==> src/rtl/mul_div_if.sv <==
// Operation request / result bundle between a requester and mul_div_unit.
// The requester drives start/op/a/b; the unit returns the status and result fields.
interface mul_div_if;
    logic        start;
    logic        op;
    logic [31:0] a;
    logic [31:0] b;
    logic        busy;
    logic        done;
    logic [31:0] zhigh;
    logic [31:0] zlow;
    logic        divz;

    modport master (
        output start, op, a, b,
        input  busy, done, zhigh, zlow, divz
    );

    modport slave (
        input  start, op, a, b,
        output busy, done, zhigh, zlow, divz
    );
endinterface

==> src/rtl/mul_div_unit.sv <==
// Iterative signed 32x32 multiplier (radix-2 Booth) and signed divider (non-restoring on
// magnitudes) sharing one 33+32 bit shift datapath; 32 iterations plus one fix-up cycle.
module mul_div_unit (
    input  logic     clk,
    input  logic     clr,
    mul_div_if.slave bus
);

    typedef enum logic [1:0] {
        IDLE = 2'd0,
        RUN  = 2'd1,
        FIX  = 2'd2,
        DONE = 2'd3
    } state_t;

    state_t      r_state;
    logic [5:0]  r_cnt;
    logic        r_op;
    logic        r_q1;
    logic        r_neg_q;
    logic        r_neg_r;
    logic        r_dz;
    logic [31:0] r_m;
    logic [31:0] r_lo;
    logic [31:0] r_a;
    logic [32:0] r_hi;
    logic        r_busy;
    logic        r_done;
    logic        r_divz;
    logic [31:0] r_zhigh;
    logic [31:0] r_zlow;

    logic [32:0] w_m_ext;
    logic [32:0] w_booth_sum;
    logic [32:0] w_div_sh;
    logic [32:0] w_div_r;
    logic [32:0] w_hi_nx;
    logic [31:0] w_lo_nx;
    logic        w_q1_nx;
    logic [31:0] w_rem_fix;
    logic [31:0] w_fix_hi;
    logic [31:0] w_fix_lo;
    logic        w_fix_dz;

    function automatic logic [31:0] mag32(input logic [31:0] v);
        mag32 = v[31] ? (32'd0 - v) : v;
    endfunction

    assign bus.busy  = r_busy;
    assign bus.done  = r_done;
    assign bus.zhigh = r_zhigh;
    assign bus.zlow  = r_zlow;
    assign bus.divz  = r_divz;

    // One iteration step: Booth add/sub + arithmetic shift, or non-restoring shift/add-sub
    always_comb begin
        w_m_ext = {r_m[31], r_m};
        case ({r_lo[0], r_q1})
            2'b01:   w_booth_sum = r_hi + w_m_ext;
            2'b10:   w_booth_sum = r_hi - w_m_ext;
            default: w_booth_sum = r_hi;
        endcase

        // Quotient bit is the inverted sign of the new partial remainder
        w_div_sh = {r_hi[31:0], r_lo[31]};
        if (r_hi[32]) begin
            w_div_r = w_div_sh + {1'b0, r_m};
        end else begin
            w_div_r = w_div_sh - {1'b0, r_m};
        end

        if (r_op) begin
            w_hi_nx = w_div_r;
            w_lo_nx = {r_lo[30:0], ~w_div_r[32]};
            w_q1_nx = r_q1;
        end else begin
            w_hi_nx = {w_booth_sum[32], w_booth_sum[32:1]};
            w_lo_nx = {w_booth_sum[0], r_lo[31:1]};
            w_q1_nx = r_lo[0];
        end
    end

    // Fix-up: remainder correction, sign restoration, divide-by-zero override
    always_comb begin
        w_rem_fix = r_hi[32] ? (r_hi[31:0] + r_m) : r_hi[31:0];
        if (!r_op) begin
            w_fix_hi = r_hi[31:0];
            w_fix_lo = r_lo;
            w_fix_dz = 1'b0;
        end else if (r_dz) begin
            w_fix_hi = r_a;
            w_fix_lo = 32'hFFFF_FFFF;
            w_fix_dz = 1'b1;
        end else begin
            w_fix_hi = r_neg_r ? (32'd0 - w_rem_fix) : w_rem_fix;
            w_fix_lo = r_neg_q ? (32'd0 - r_lo) : r_lo;
            w_fix_dz = 1'b0;
        end
    end

    // Control FSM with operand capture, iteration registers and registered outputs
    always_ff @(posedge clk) begin
        if (clr) begin
            r_state <= IDLE;
            r_cnt   <= 6'd0;
            r_op    <= 1'b0;
            r_q1    <= 1'b0;
            r_neg_q <= 1'b0;
            r_neg_r <= 1'b0;
            r_dz    <= 1'b0;
            r_m     <= 32'd0;
            r_lo    <= 32'd0;
            r_a     <= 32'd0;
            r_hi    <= 33'd0;
            r_busy  <= 1'b0;
            r_done  <= 1'b0;
            r_divz  <= 1'b0;
            r_zhigh <= 32'd0;
            r_zlow  <= 32'd0;
        end else begin
            case (r_state)
                IDLE: begin
                    r_done <= 1'b0;
                    if (bus.start) begin
                        r_state <= RUN;
                        r_busy  <= 1'b1;
                        r_cnt   <= 6'd0;
                        r_op    <= bus.op;
                        r_a     <= bus.a;
                        r_q1    <= 1'b0;
                        r_hi    <= 33'd0;
                        if (bus.op) begin
                            r_m     <= mag32(bus.b);
                            r_lo    <= mag32(bus.a);
                            r_neg_q <= bus.a[31] ^ bus.b[31];
                            r_neg_r <= bus.a[31];
                            r_dz    <= (bus.b == 32'd0);
                        end else begin
                            r_m     <= bus.a;
                            r_lo    <= bus.b;
                            r_neg_q <= 1'b0;
                            r_neg_r <= 1'b0;
                            r_dz    <= 1'b0;
                        end
                    end else begin
                        r_busy <= 1'b0;
                    end
                end
                RUN: begin
                    // Counter walks 0..31 over the 32 iterations; 32 marks completion
                    if (r_cnt == 6'd32) begin
                        r_state <= FIX;
                    end else begin
                        r_hi  <= w_hi_nx;
                        r_lo  <= w_lo_nx;
                        r_q1  <= w_q1_nx;
                        r_cnt <= r_cnt + 6'd1;
                    end
                end
                FIX: begin
                    r_zhigh <= w_fix_hi;
                    r_zlow  <= w_fix_lo;
                    r_divz  <= w_fix_dz;
                    r_done  <= 1'b1;
                    r_busy  <= 1'b0;
                    r_state <= DONE;
                end
                DONE: begin
                    r_done  <= 1'b0;
                    r_state <= IDLE;
                end
                default: begin
                    r_state <= IDLE;
                    r_busy  <= 1'b0;
                    r_done  <= 1'b0;
                end
            endcase
        end
    end

endmodule

==> src/flat_wrapper.sv <==
// flat-port wrapper written by rule: the top's interface ports become plain ports
module mul_div_unit_flat 
  (clk, clr, bus_start, bus_op, bus_a, bus_b, bus_busy, bus_done, bus_zhigh, bus_zlow, bus_divz);
  mul_div_if bus_i ();
  input  logic clk;
  input  logic clr;
  input wire logic [$bits(bus_i.start)-1:0] bus_start;
  input wire logic [$bits(bus_i.op)-1:0] bus_op;
  input wire logic [$bits(bus_i.a)-1:0] bus_a;
  input wire logic [$bits(bus_i.b)-1:0] bus_b;
  output wire logic [$bits(bus_i.busy)-1:0] bus_busy;
  output wire logic [$bits(bus_i.done)-1:0] bus_done;
  output wire logic [$bits(bus_i.zhigh)-1:0] bus_zhigh;
  output wire logic [$bits(bus_i.zlow)-1:0] bus_zlow;
  output wire logic [$bits(bus_i.divz)-1:0] bus_divz;
  assign bus_i.start = bus_start;
  assign bus_i.op = bus_op;
  assign bus_i.a = bus_a;
  assign bus_i.b = bus_b;
  assign bus_busy = bus_i.busy;
  assign bus_done = bus_i.done;
  assign bus_zhigh = bus_i.zhigh;
  assign bus_zlow = bus_i.zlow;
  assign bus_divz = bus_i.divz;
  mul_div_unit u_core (.clk(clk), .clr(clr), .bus(bus_i));
endmodule
==> config.mk <==
export PLATFORM = ihp-sg13g2
export DESIGN_NAME = mul_div_unit_flat
export DESIGN_NICKNAME = d
export VERILOG_FILES = /design/src/rtl/mul_div_if.sv /design/src/rtl/mul_div_unit.sv /design/src/flat_wrapper.sv
export SDC_FILE = /design/constraint.sdc
export NUM_CORES = 1
export LEC_CHECK = 0
export ABC_AREA = 1
export BUFFER_PORTS_ARGS = -buffer_cell sg13g2_buf_4
export CAP_MARGIN = 20
export CORE_AREA = 25 25 405 219
export DETAILED_ROUTE_END_ITERATION = 8
export DIE_AREA = 0 0 430 244
export PLACE_DENSITY_LB_ADDON = 0.12
export SYNTH_ARGS = -nofsm -noshare
export SYNTH_HDL_FRONTEND = slang
export SYNTH_SLANG_ARGS = --single-unit
==> constraint.sdc <==
create_clock -name clk -period 8.5 [get_ports clk]
set_input_delay 0.85 -clock clk [delete_from_list [all_inputs] [get_ports clk]]
set_output_delay 0.85 -clock clk [all_outputs]
set_load 0.02 [all_outputs]
# ---- Word-level counts from Yosys, hierarchy flattened
# Cells that the tools add are included.
dict set report totals {
  register_bits 209
  in_bits 68
  elab_cells 87
}
dict set report op_classes {
  add_sub_neg 10
  n_eq_ne 10
  n_mux 39
  bitwise_logic 2
  n_reduce_logical 10
}
# operator count
set op_table {}
lappend op_table {{32-bit two-way mux} 14}
lappend op_table {{33-bit two-way mux} 4}
lappend op_table {{33-bit case mux with 2 select lines} 2}
lappend op_table {{1-bit by 32-bit subtractor with 32-bit output (first input constant)} 4}
lappend op_table {{32-bit case mux with 2 select lines} 1}
lappend op_table {{33-bit by 32-bit adder with 33-bit output} 1}
lappend op_table {{33-bit adder} 1}
lappend op_table {{33-bit by 32-bit subtractor with 33-bit output} 1}
lappend op_table {{33-bit subtractor} 1}
lappend op_table {{32-bit adder} 1}
lappend op_table {{32-bit zero test} 1}
lappend op_table {{6-bit two-way mux} 2}
lappend op_table {{6-bit case mux with 2 select lines} 1}
lappend op_table {{1-bit two-way mux} 9}
lappend op_table {{2-bit case mux with 4 select lines} 1}
lappend op_table {{6-bit by 1-bit adder with 6-bit output (second input constant)} 1}
lappend op_table {{2-bit equality test (second input constant)} 3}
lappend op_table {{6-bit equality test (second input constant)} 1}
lappend op_table {{2-bit != test (second input constant)} 3}
lappend op_table {{1-bit case mux with 2 select lines} 3}
lappend op_table {{2-bit nonzero test} 3}
lappend op_table {{2-bit by 1-bit equality test with 1-bit output (second input constant)} 2}
lappend op_table {{2-bit two-way mux} 2}
lappend op_table {{2-bit AND reduction} 2}
lappend op_table {{7 further kinds} 7}

# ---- Longest topological paths before layout
# Gate-level depths: netlist of the first run.
dict set report depth {
  word_depth 6
  ltp_mapped 47
}

# ---- Least setup slack after synthesis of the first run
# OpenSTA, ideal clock, no wires.
dict set report synth_path {
  kind {input port to flip-flop}
  startpoint {in bus_a[0]}
  endpoint {reg u_core.r_lo[30]}
  setup_time_ps 139
  arrival_time_ps 3509
  path_slack_ps 4852
  stages 39
  path_cell_list {buf_4 > nor2_2 > nand3_1 > nor2_2 > inv_1 > nor2_2 > inv_1 > nor2_2 > nand3_1 > nor2_2 > inv_1 > nor2_2 > inv_1 > nor2_2 > nand2_1 > nor2_2 > inv_2 > nor2_2 > [... 3 more ...] > nor2_2 > nand3_1 > nor2_1 > inv_1 > nor2_2 > inv_1 > nor2_2 > inv_2 > nor2_2 > nand2_2 > nor2_2 > nand2_1 > nor2_2 > nand3_1 > a21oi_1 > nand3b_1 > nand2b_1 > a221oi_1}
}
dict set report synth_between {
  elab_chain_cells 5
}
# item line_no
set synth_lines {}
lappend synth_lines {{start, declared} flat_wrapper.sv:9} ;# input wire logic [$bits(bus_i.a)-1:0] bus_a;
lappend synth_lines {{1-bit by 32-bit subtractor with 32-bit output} mul_div_unit.sv:46} ;# mag32 = v[31] ? (32'd0 - v) : v;
lappend synth_lines {{32-bit two-way mux} mul_div_unit.sv:46}
lappend synth_lines {{32-bit two-way mux} mul_div_unit.sv:132} ;# if (bus.op) begin
lappend synth_lines {{32-bit two-way mux} mul_div_unit.sv:124} ;# if (bus.start) begin
lappend synth_lines {{32-bit case mux with 2 select lines} mul_div_unit.sv:121} ;# case (r_state)
lappend synth_lines {{end signal, assigned} mul_div_unit.sv:134} ;# r_lo <= mag32(bus.a);
lappend synth_lines {{end signal, assigned} mul_div_unit.sv:140} ;# r_lo <= bus.b;
lappend synth_lines {{end signal, assigned} mul_div_unit.sv:155} ;# r_lo <= w_lo_nx;
lappend synth_lines {{end, declared} mul_div_unit.sv:24} ;# logic [31:0] r_lo;
# Every way passes these cells. The select of a mux whose other input is x is not followed.
# A chain may end at the register's enable or synchronous reset.

# ---- Worst setup path after layout of the first run
dict set report layout_path {
  startpoint {reg u_core.r_m[1]}
  endpoint {reg u_core.r_hi[32]}
}
dict set report layout_between {
  elab_chain_cells 5
  elab_cells_between_ends 9
  classes_between {add/sub: 4; mux: 5}
}
# item line_no
set layout_lines {}
lappend layout_lines {{start, declared} mul_div_unit.sv:23} ;# logic [31:0] r_m;
lappend layout_lines {{start signal, assigned} mul_div_unit.sv:133} ;# r_m <= mag32(bus.b);
lappend layout_lines {{start signal, assigned} mul_div_unit.sv:139} ;# r_m <= bus.a;
lappend layout_lines {{33-bit subtractor (tied with other cells)} mul_div_unit.sv:60} ;# 2'b10: w_booth_sum = r_hi - w_m_ext;
lappend layout_lines {{33-bit case mux with 2 select lines or 33-bit two-way mux (tied branches)} {mul_div_unit.sv:58, mul_div_unit.sv:66}}
lappend layout_lines {{33-bit two-way mux *} mul_div_unit.sv:72} ;# if (r_op) begin
lappend layout_lines {{33-bit two-way mux *} mul_div_unit.sv:151} ;# if (r_cnt == 6'd32) begin
lappend layout_lines {{33-bit case mux with 2 select lines *} mul_div_unit.sv:121}
lappend layout_lines {{end signal, assigned} mul_div_unit.sv:154} ;# r_hi <= w_hi_nx;
lappend layout_lines {{end, declared} mul_div_unit.sv:26} ;# logic [32:0] r_hi;
# Every way passes the cells marked *; elsewhere a longest branch is shown, timed or not. The select of a mux whose other input is x is not followed.

==> metrics.csv, run 1 <==
metric;value;unit
die area;0.105;sq mm
Synth Warn #;1;
CTS Buf Count;32;
Max Fclk;226;MHz
CTS tree;done;
Tcrit/Tclk final;52.0;%
setup violators final;0;
die width;430;um
Crit path top cell by count;nand2_2;
sequential share of the synthesized area;29.2;%
wire length on Metal3;42700;um
Syn-to-layout area delta;9.38;%
CTS Sinks;209;
Hold WC Path Type;reg2reg;
DRT iter0 DRCs;1143;
DP HPWL;72300;um
wl on Metal2;41400;um
clock power share;26.5;%
cell internal pwr;2380;uW
Setup crit end kind;register;
Net Switching;1020;uW
Synth Area per Inst;11.8;sq um
drt pass-1 iters;5;
# DRC;0;
Tightest Pin Transition;0.518;ns
Final Skew;0.00828;ns
Worst Path Max Fanout;8;
CP Data Arrival Time;4.55;ns
I/O Buffers;134;
Period minus WS final;4.42;ns
Routed wire per std cell;26.1;um
slowest CP cell;nand4_1;
Metal4 wire length;2150;um
Worst-Skew Late Latency;0.26;ns
vias in the first global route;19700;
status;finished, final reports clean;
clock tree root driver cell;buf_16;
NumNets Final;3373;
post-CTS setup buffers;0;
maximum clock path buffer count;3;
first-pass GRT wire length;131000;um
Core ar.;0.0717;sq mm
maxcap violations;0;
num rows;50;
drt via density;5.91;
tap cells;0;
worst vdd ir;4.37;mV
Cell Pwr Density;88.6;mW/mm^2
RSZ-0062 raised after global routing;no;
Hold Buf Count CTS;0;
Seq cells post-synth;209;
Clk pin slew, worst setup/hold paths;0.03;ns
final wirelength;86400;um
pins over their fanout limit;0;
TNS Setup;0;ns
# H-tree levels;2;
Overall Global Routing Usage;10.6;%
grt ovf;0;
# IOs;135;
sequential power share;45.2;%
Sw Ratio;30.0;%
largest net degree at the start of global routing;9;
final core utilization;53.6;%
routability congestion estimate;0.484;
Inserted Diodes;0;
worst stage delay on the critical path;0.30;ns
final hold viol count;0;
Antenna Nets Post-Route;0;
post-CTS sizing;0;
Leak Pwr;2.22;uW
Die Ht;244;um
layout cell share with drive strength beyond 1;8.74;%
Startpoint Class;register;
WS Path Type;reg2reg;
Mapped Cells;2987;
Initial Util;49.0;%
Rel. slew slack;79.3;%
Comb power frac;28.3;%
initial antenna violation count;0;
Syn Std Cell Area;0.0351;sq mm
routed vias;19600;
Distinct cells, synth;36;
commonest cells after routing, fill and taps aside;624 x nand2_1, 390 x a21oi_1, 318 x o21ai_1, 272 x nor2_1, 250 x inv_1;
WP data required;8.63;ns
fin. max-slew vios;0;
leading cell type in the layout, fill and taps excluded;nand2_1;
-- path summary, 6_finish.rpt --
check,startpoint,cells after the start,slack [ns],to
setup / recovery,u_core.r_m[1]$_SDFFE_PP0P_,39,4.08,u_core.r_hi[32]$_SDFFE_PP0P_
hold / removal,u_core.r_cnt[5]$_SDFFE_PP0P_,1,0.28,u_core.r_cnt[5]$_SDFFE_PP0P_
setup reg to reg,u_core.r_m[1]$_SDFFE_PP0P_,39,4.08,u_core.r_hi[32]$_SDFFE_PP0P_
hold reg to reg,u_core.r_cnt[5]$_SDFFE_PP0P_,1,0.28,u_core.r_cnt[5]$_SDFFE_PP0P_
-- logic make-up (layout without fill, tap and decap cells) --
family,Yosys count,after routing,synth area share (%)
and+or+nand+nor,1307,1307,29.9
AOI/OAI and AO/OA,819,819,22.7
buffers and inverters,542,653,13.7
DFF,209,209,29.2
xor gates and xnor gates,109,109,4.51
other,1,209,0.0207
-- per-layer routing --
| layer | part of all wire (%) | track usage (%) | vias up |
|---|---|---|---|
| Metal5 | 0.19 | 0.0194 | - |
| Metal4 | 2.5 | 0.0366 | 11 |
| Metal3 | 49 | 19.3 | 353 |
| Metal2 | 48 | 23.3 | 8858 |
| Metal1 | - | - | 10300 |
-- synthesized netlist by cell type --
cell type | instances | area share [%]
or2_1 | 1 | 0.026
nor2b_2 | 2 | 0.072
o21ai_1 | 318 | 8.2
inv_8 | 1 | 0.052
a21oi_2 | 4 | 0.17
inv_1 | 249 | 3.9
buf_1 | 165 | 3.4
buf_8 | 49 | 3.3
nor3_2 | 5 | 0.23
a22oi_1 | 5 | 0.15
nand4_1 | 7 | 0.22
nand2b_2 | 2 | 0.083
nor3_1 | 17 | 0.44
xor2_1 | 15 | 0.62
inv_2 | 29 | 0.60
nand2_2 | 29 | 0.90
buf_2 | 8 | 0.21
nor2b_1 | 40 | 1.0
buf_16 | 8 | 1.0
nand3b_1 | 20 | 0.72
a221oi_1 | 75 | 3.1
nor4_1 | 1 | 0.031
nand2b_1 | 74 | 1.9
and2_1 | 7 | 0.18
xnor2_1 | 94 | 3.9
buf_4 | 23 | 0.95
nor2_1 | 272 | 5.6
nand2_1 | 624 | 13
dfrbpq_1 | 209 | 29
nor2_2 | 39 | 1.2
a21o_1 | 27 | 0.98
a21oi_1 | 390 | 10
and3_1 | 1 | 0.036
inv_4 | 10 | 0.31
nand3_1 | 166 | 4.3
tiehi | 1 | 0.021
-- cell type report --
| cell class | instances | area [sq um] |
|---|---|---|
| Timing Repair Buffer | 329 | 3360 |
| Clock buffer | 34 | 1540 |
| Multi-Input combinational cell | 2235 | 20000 |
| Clock inverter | 1 | 5.44 |
| Sequential cell | 209 | 10200 |
| Inverter | 289 | 1690 |
| Fill cell | 4445 | 33300 |
| Tie cell | 209 | 1520 |
-- registers in the layout (all words and copies together) (netlist names) --
name,cells
u_core.r_m,32
u_core.r_a,32
u_core.r_cnt,6
u_core.bus.zlow,32
u_core.bus.done,1
u_core.r_lo,32
u_core.r_dz,1
u_core.bus.divz,1
u_core.r_hi,33
u_core.r_neg_q,1
u_core.r_neg_r,1
u_core.r_state,2
u_core.r_op,1
u_core.r_q1,1
u_core.bus.busy,1
u_core.bus.zhigh,32
-- metrics by stage --
step	std cells	power (uW)	instance area, sq um	worst slack [ns]	hold WS, ns
5_1_grt	3306	3580	38400	3.69	0.287
6_report	3306	3400	38400	4.08	0.276
3_3_place_gp	3271	2480	36900	4.26	0.262
3_5_place_dp	3271	2500	36900	4.16	0.265
4_1_cts	3306	3400	38400	4.14	0.272
2_1_floorplan	3195	2290	36600	4.85	0.251
-- critical path: cells and delay by family, from the launching register on --
kind,cells,cell delay [ns]
compound gates,2,0.14
flops,1,0.25
xor+xnor,1,0.13
simple gates,36,3.77
-- power groups by stage --
stage	combinational [uW]	clock [uW]	sequential, uW
after floorplan	787	0	1510
after global placement	935	0	1550
after detailed placement	946	0	1550
after CTS	952	907	1540
after global routing	1080	945	1550
final	963	900	1540
Note: power is estimated with default switching activity, not from simulation.
==> run 2, diff against run 1 <==
- clock period: 8.5 -> 3.55 ns (I/O delays scaled with it)
==> run 2 against run 1 <==
  * The run now ends with setup timing unresolved
  * Design area increased by 10%
  * Fmax is 13% higher
  * Routed wire length increased by 9.0%
  * Largest power group unchanged
  * Worst setup slack worse by 4.4 ns
  * Final cell count increased by 14%
  * Non-clock buffer count increased by 464
==> metrics.csv, run 2 (same netlist as run 1, synthesis figures left out) <==
metric;value;unit;change
Die Ht;244;um;unchanged
Comb power frac;32.6;%;+4.3 points
worst vdd ir;14.8;mV;+240%
vias in the first global route;20800;;+5.9%
RSZ-0062 raised after global routing;yes;;
DRT iter0 DRCs;1365;;+19%
# H-tree levels;2;;unchanged
Inserted Diodes;0;;unchanged
Sw Ratio;30.7;%;+0.70 points
multi-input logic area;0.0205;sq mm;+2.0%
final instance area;0.0423;sq mm;+10%
final wirelength;94100;um;+9.0%
Period minus WS final;3.91;ns;-0.512 ns
Net Switching;2670;uW;+160%
die area;0.105;sq mm;unchanged
drt pass-1 iters;7;;+2
Clk pin slew, worst setup/hold paths;0.03;ns;about the same
max reg flops;33;;unchanged
Antenna Nets Post-Route;0;;unchanged
Initial Util;49.0;%;unchanged
Max Fclk;256;MHz;+13%
Tcrit/Tclk final;110;%;+58 points
clock tree root driver cell;buf_16;;
Cell Pwr Density;205;mW/mm^2;+130%
Core ar.;0.0717;sq mm;unchanged
drt via density;5.70;;-3.6%
layout cell share with drive strength beyond 1;10.9;%;+2.2 points
first-pass GRT wire length;141000;um;+7.1%
Syn-to-layout area delta;20.4;%;
routed vias;21500;;+9.9%
I/O Buffers;134;;unchanged
Worst-Skew Late Latency;0.27;ns;about the same
final worst slack;-0.361;ns;-4.44 ns
CTS tree;done;;
die width;430;um;unchanged
Setup crit end kind;register;;
Hold WC Path Type;in2reg;;
initial antenna violation count;0;;unchanged
leading cell type in the layout, fill and taps excluded;buf_1;;
setup violators final;13;;+13
clock power share;25.0;%;-1.5 points
slowest CP cell;dfrbpq_2;;
routability congestion estimate;0.487;;+0.48%
commonest cells after routing, fill and taps aside;637 x buf_1, 571 x nand2_1, 375 x a21oi_1, 318 x o21ai_1, 256 x nor2_1;;
# DRC;0;;unchanged
maximum clock path buffer count;3;;unchanged
NumNets Final;3837;;+14%
status;finished with violations;;
CTS Buf Count;32;;unchanged
num rows;50;;unchanged
WS Path Type;reg2reg;;
Final Skew;0.0138;ns;+0.00555 ns
Tightest Pin Transition;0.389;ns;-0.129 ns
Rel. slew slack;84.5;%;+5.1 points
maxcap violations;0;;unchanged
FF/Latch Area;0.0102;sq mm;about the same
sequential power share;42.4;%;-2.8 points
fin. max-slew vios;0;;unchanged
cell internal pwr;6010;uW;+150%
CTS Sinks;209;;unchanged
failing checks;setup timing;;
Startpoint Class;register;;
placed inst area;0.0391;sq mm;+6.2%
Routed wire per std cell;25.0;um;-4.4%
Crit path top cell by count;buf_1;;
DP HPWL;76600;um;+6.0%
pins over their fanout limit;0;;unchanged
Worst Path Max Fanout;3;;-5
# IOs;135;;unchanged
Top reg by flops;u_core.r_hi;;
CP Data Arrival Time;4.06;ns;-0.49 ns
grt ovf;0;;unchanged
final hold viol count;0;;unchanged
WP data required;3.70;ns;-4.93 ns
worst stage delay on the critical path;0.19;ns;-0.11 ns
largest net degree at the start of global routing;9;;unchanged
Overall Global Routing Usage;11.3;%;+0.73 points
tap cells;0;;unchanged
Fill cells;4246;;-4.5%
final core utilization;59.0;%;+5.4 points
Leak Pwr;2.01;uW;-9.1%
[run 2: cell count changes in the layout (fill, tap and decap cells not counted), moves of 16 or more]
cell / before / now
buf_2: 0 / 17
nand2_2: 29 / 82
buf_1: 195 / 637
nor2_2: 39 / 55
nor2_1: 272 / 256
nand2_1: 624 / 571
[run 2: through the flow]
step	hold WS, ns	setup slack (ns)	TNS [ns]	total power, uW	instances
after floorplan	0.251	0.0242	0	5490	3195
after global placement	0.266	-0.0625	-0.158	6220	3582
after detailed placement	0.267	-0.114	-0.895	6260	3582
after CTS	0.206	-0.0711	-0.377	8470	3680
after global routing	0.196	-0.623	-6.55	9110	3770
final	0.254	-0.361	-2.03	8680	3770
[run 2: timing repair]
item / CTS / global route
cloned: 0 / 0
setup endpoints to repair: 11 / 32
gates resized for setup: 15 / 105
hold buffers: 0 / 0
pin swaps: 16 / 87
setup buffers: 63 / 100
[run 2: path summary, 6_finish.rpt]
| path | to | cells after the start | from | slack [ns] |
|---|---|---|---|---|
| max | u_core.r_hi[15]$_SDFFE_PP0P_ | 48 | u_core.r_m[0]$_SDFFE_PP0P_ | -0.36 |
| min reg2reg | u_core.r_cnt[5]$_SDFFE_PP0P_ | 1 | u_core.r_cnt[5]$_SDFFE_PP0P_ | 0.27 |
| max reg2reg | u_core.r_hi[15]$_SDFFE_PP0P_ | 48 | u_core.r_m[0]$_SDFFE_PP0P_ | -0.36 |
| min | u_core.r_hi[5]$_SDFFE_PP0P_ | 2 | clr | 0.25 |
[run 2: power groups by stage]
| stage | sequential (uW) | combinational (uW) | clock [uW] |
|---|---|---|---|
| floorplan | 3610 | 1880 | 0 |
| global placement | 3700 | 2520 | 0 |
| detailed placement | 3700 | 2560 | 0 |
| CTS | 3680 | 2620 | 2170 |
| global route | 3700 | 3140 | 2260 |
| finish | 3680 | 2830 | 2170 |
[run 2: area by class of cell]
cell class	count	area share, %
Inverter	289	4.01
Tie cell	209	3.59
Sequential cell	209	24.2
Clock buffer	34	3.65
Timing Repair Buffer	793	16.2
Multi-Input combinational cell	2235	48.4
Clock inverter	1	0.0129
[run 2: worst max-delay path, delay by kind of cell (launching register included)]
kind / cells / cell delay, ns
xor+xnor: 2 / 0.23
flops: 1 / 0.19
buf+inv: 24 / 1.68
compound gates: 2 / 0.15
simple gates: 20 / 1.54
[run 2: layer usage]
| metal | vias to the layer above | GRT usage, % | wire (um) |
|---|---|---|---|
| Metal5 | - | 0 | 51 |
| Metal4 | 8 | 0.256 | 3990 |
| Metal3 | 618 | 20.8 | 46700 |
| Metal2 | 9599 | 24.5 | 43400 |
| Metal1 | 11300 | - | - |
==> run 3, diff against run 2 <==
- BUFFER_PORTS_ARGS: -buffer_cell sg13g2_buf_4 -> unset
- CTS_CLUSTER_SIZE: unset -> 6
- DONT_BUFFER_PORTS: unset -> 1
- clock period: 3.55 -> 3.7 ns (I/O delays scaled with it)
==> run 3 against run 2 <==
  * Non-clock buffer count decreased by 349
  * Die area unchanged
  * Final cell count down 8.9%
  * Clock power grew 29%
  * Sequential power fell by 3%
  * Worst setup slack improved by 0.087 ns
  * Highest routed layer unchanged
  * Design area shrank 6.9%
  * Via count down 4.1%
  * The flow still finishes with violations (setup timing)
  * Power rose by 0.67%
  * Fmax down 1.6%
  * Global-route usage decreased by 0.37 points
  * Register-to-register slack improved by 0.09 ns
==> metrics.csv, run 3 (same netlist as run 1, synthesis figures left out) <==
metric;value;unit;change
num rows;50;;unchanged
Setup crit end kind;register;;
die width;430;um;unchanged
Syn-to-layout area delta;12.1;%;
DRT iter0 DRCs;1196;;-12%
pins over their fanout limit;0;;unchanged
WS Path Type;reg2reg;;
worst vdd ir;16.5;mV;+12%
Rel. slew slack;75.3;%;-9.2 points
NumNets Final;3500;;-8.8%
WP data required;3.85;ns;+0.15 ns
Bufs and invs on worst path;40;;+67%
drt via density;6.00;;+5.2%
Routed wire per std cell;26.8;um;+7.2%
first-pass GRT wire length;134000;um;-4.6%
vias in the first global route;19700;;-5.6%
final core utilization;54.9;%;-4.1 points
I/O Buffers;0;;-100%
drt pass-1 iters;5;;-2
worst stage delay on the critical path;0.21;ns;+0.02 ns
Die Ht;244;um;unchanged
# IOs;135;;unchanged
DP HPWL;73200;um;-4.4%
TNS Setup;-0.281;ns;+1.75 ns
reg-to-reg slack, setup;-0.27;ns;+0.09 ns
failing checks;setup timing;;
Antenna Nets Post-Route;0;;unchanged
Crit path top cell by count;buf_1;;
initial antenna violation count;0;;unchanged
routed vias;20600;;-4.1%
grt ovf;0;;unchanged
CTS Buf Count;44;;+38%
tap cells;0;;unchanged
Period minus WS final;3.97;ns;+0.0635 ns
Initial Util;49.0;%;unchanged
layout cell share with drive strength beyond 1;7.86;%;-3.1 points
status;finished with violations;;
critical path's top delay family;buffers and inverters;;
Fill cells;4336;;+2.1%
# DRC;0;;unchanged
max reg flops;33;;unchanged
CTS tree;done;;
CP Data Arrival Time;4.13;ns;+0.07 ns
leading cell type in the layout, fill and taps excluded;nand2_1;;
clock tree root driver cell;buf_16;;
Worst-Skew Late Latency;0.28;ns;about the same
fin. max-slew vios;0;;unchanged
maximum clock path buffer count;3;;unchanged
Leak Pwr;2.17;uW;+7.9%
# H-tree levels;3;;+1
Core ar.;0.0717;sq mm;unchanged
setup violators final;3;;-10
Cell Pwr Density;222;mW/mm^2;+8.2%
final std cells w/o fill;3436;;-8.9%
Max Fclk;252;MHz;-1.6%
slowest CP cell;dfrbpq_2;;
Overall Global Routing Usage;10.9;%;-0.37 points
CTS Sinks;209;;unchanged
maxcap violations;0;;unchanged
final worst slack;-0.275;ns;+0.0865 ns
Startpoint Class;register;;
Tightest Pin Transition;0.619;ns;+0.230 ns
largest net degree at the start of global routing;119;;+110
die area;0.105;sq mm;unchanged
routability congestion estimate;0.507;;+4.3%
Placed Cells;3283;;-8.3%
Tcrit/Tclk final;107;%;-2.8 points
final wirelength;91900;um;-2.3%
Hold WC Path Type;in2reg;;
Worst Path Max Fanout;7;;+4
Top reg by flops;u_core.r_hi;;
Inserted Diodes;0;;unchanged
Final Skew;0.0123;ns;-0.00152 ns
Clk pin slew, worst setup/hold paths;0.02;ns;about the same
final hold viol count;0;;unchanged
RSZ-0062 raised after global routing;yes;;
commonest cells after routing, fill and taps aside;580 x nand2_1, 421 x buf_1, 381 x a21oi_1, 318 x o21ai_1, 261 x nor2_1;;
-- run 3: cell type report --
class / instances / area (sq um) / area share (%)
clock inverter: 1 / 5.44 / 0.0138
sequential: 209 / 10200 / 26.0
inverter: 289 / 1700 / 4.32
tie: 209 / 1520 / 3.85
timing repair buffer: 444 / 3330 / 8.47
multi-input combinational: 2235 / 20300 / 51.6
clock buffer: 49 / 2220 / 5.65
-- run 3: stage by stage --
stage | hold WS (ns) | total power (uW) | instance area [sq um] | setup slack [ns]
after floorplan | 0.251 | 5270 | 36600 | 0.174
after global placement | 0.266 | 5710 | 36000 | 0.0456
after detailed placement | 0.268 | 5740 | 36000 | -0.0278
after CTS | 0.188 | 8530 | 38300 | 0.0129
after global routing | 0.197 | 9130 | 39400 | -0.514
final | 0.170 | 8730 | 39400 | -0.275
-- run 3: metal layers --
layer	global-route usage, %	vias to the layer above	wire, um
Metal2	23.5	9348	41500
Metal3	20.0	627	45600
Metal5	0	-	147
Metal4	0.545	26	4790
Metal1	-	10600	-
-- run 3: where the power goes --
group / switching (uW) / total, uW / internal (uW)
clock: 866 / 2790 / 1920
sequential: 221 / 3570 / 3350
combinational: 1490 / 2370 / 885
total: 2570 / 8730 / 6160
-- run 3: what timing repair did --
item / CTS / global route
hold buffers: 0 / 0
setup buffers: 0 / 103
pin swaps: 0 / 55
setup endpoints to repair: 3 / 21
resized for setup: 2 / 89
-- run 3: worst paths after layout --
path	startpoint	to	cells after the start
worst max-delay path	u_core.r_lo[0]$_SDFFE_PP0P_	u_core.r_hi[1]$_SDFFE_PP0P_	49
worst min-delay path	clr	u_core.r_hi[11]$_SDFFE_PP0P_	1
worst max register to register	u_core.r_lo[0]$_SDFFE_PP0P_	u_core.r_hi[1]$_SDFFE_PP0P_	49
worst min register to register	u_core.r_cnt[5]$_SDFFE_PP0P_	u_core.r_cnt[5]$_SDFFE_PP0P_	1
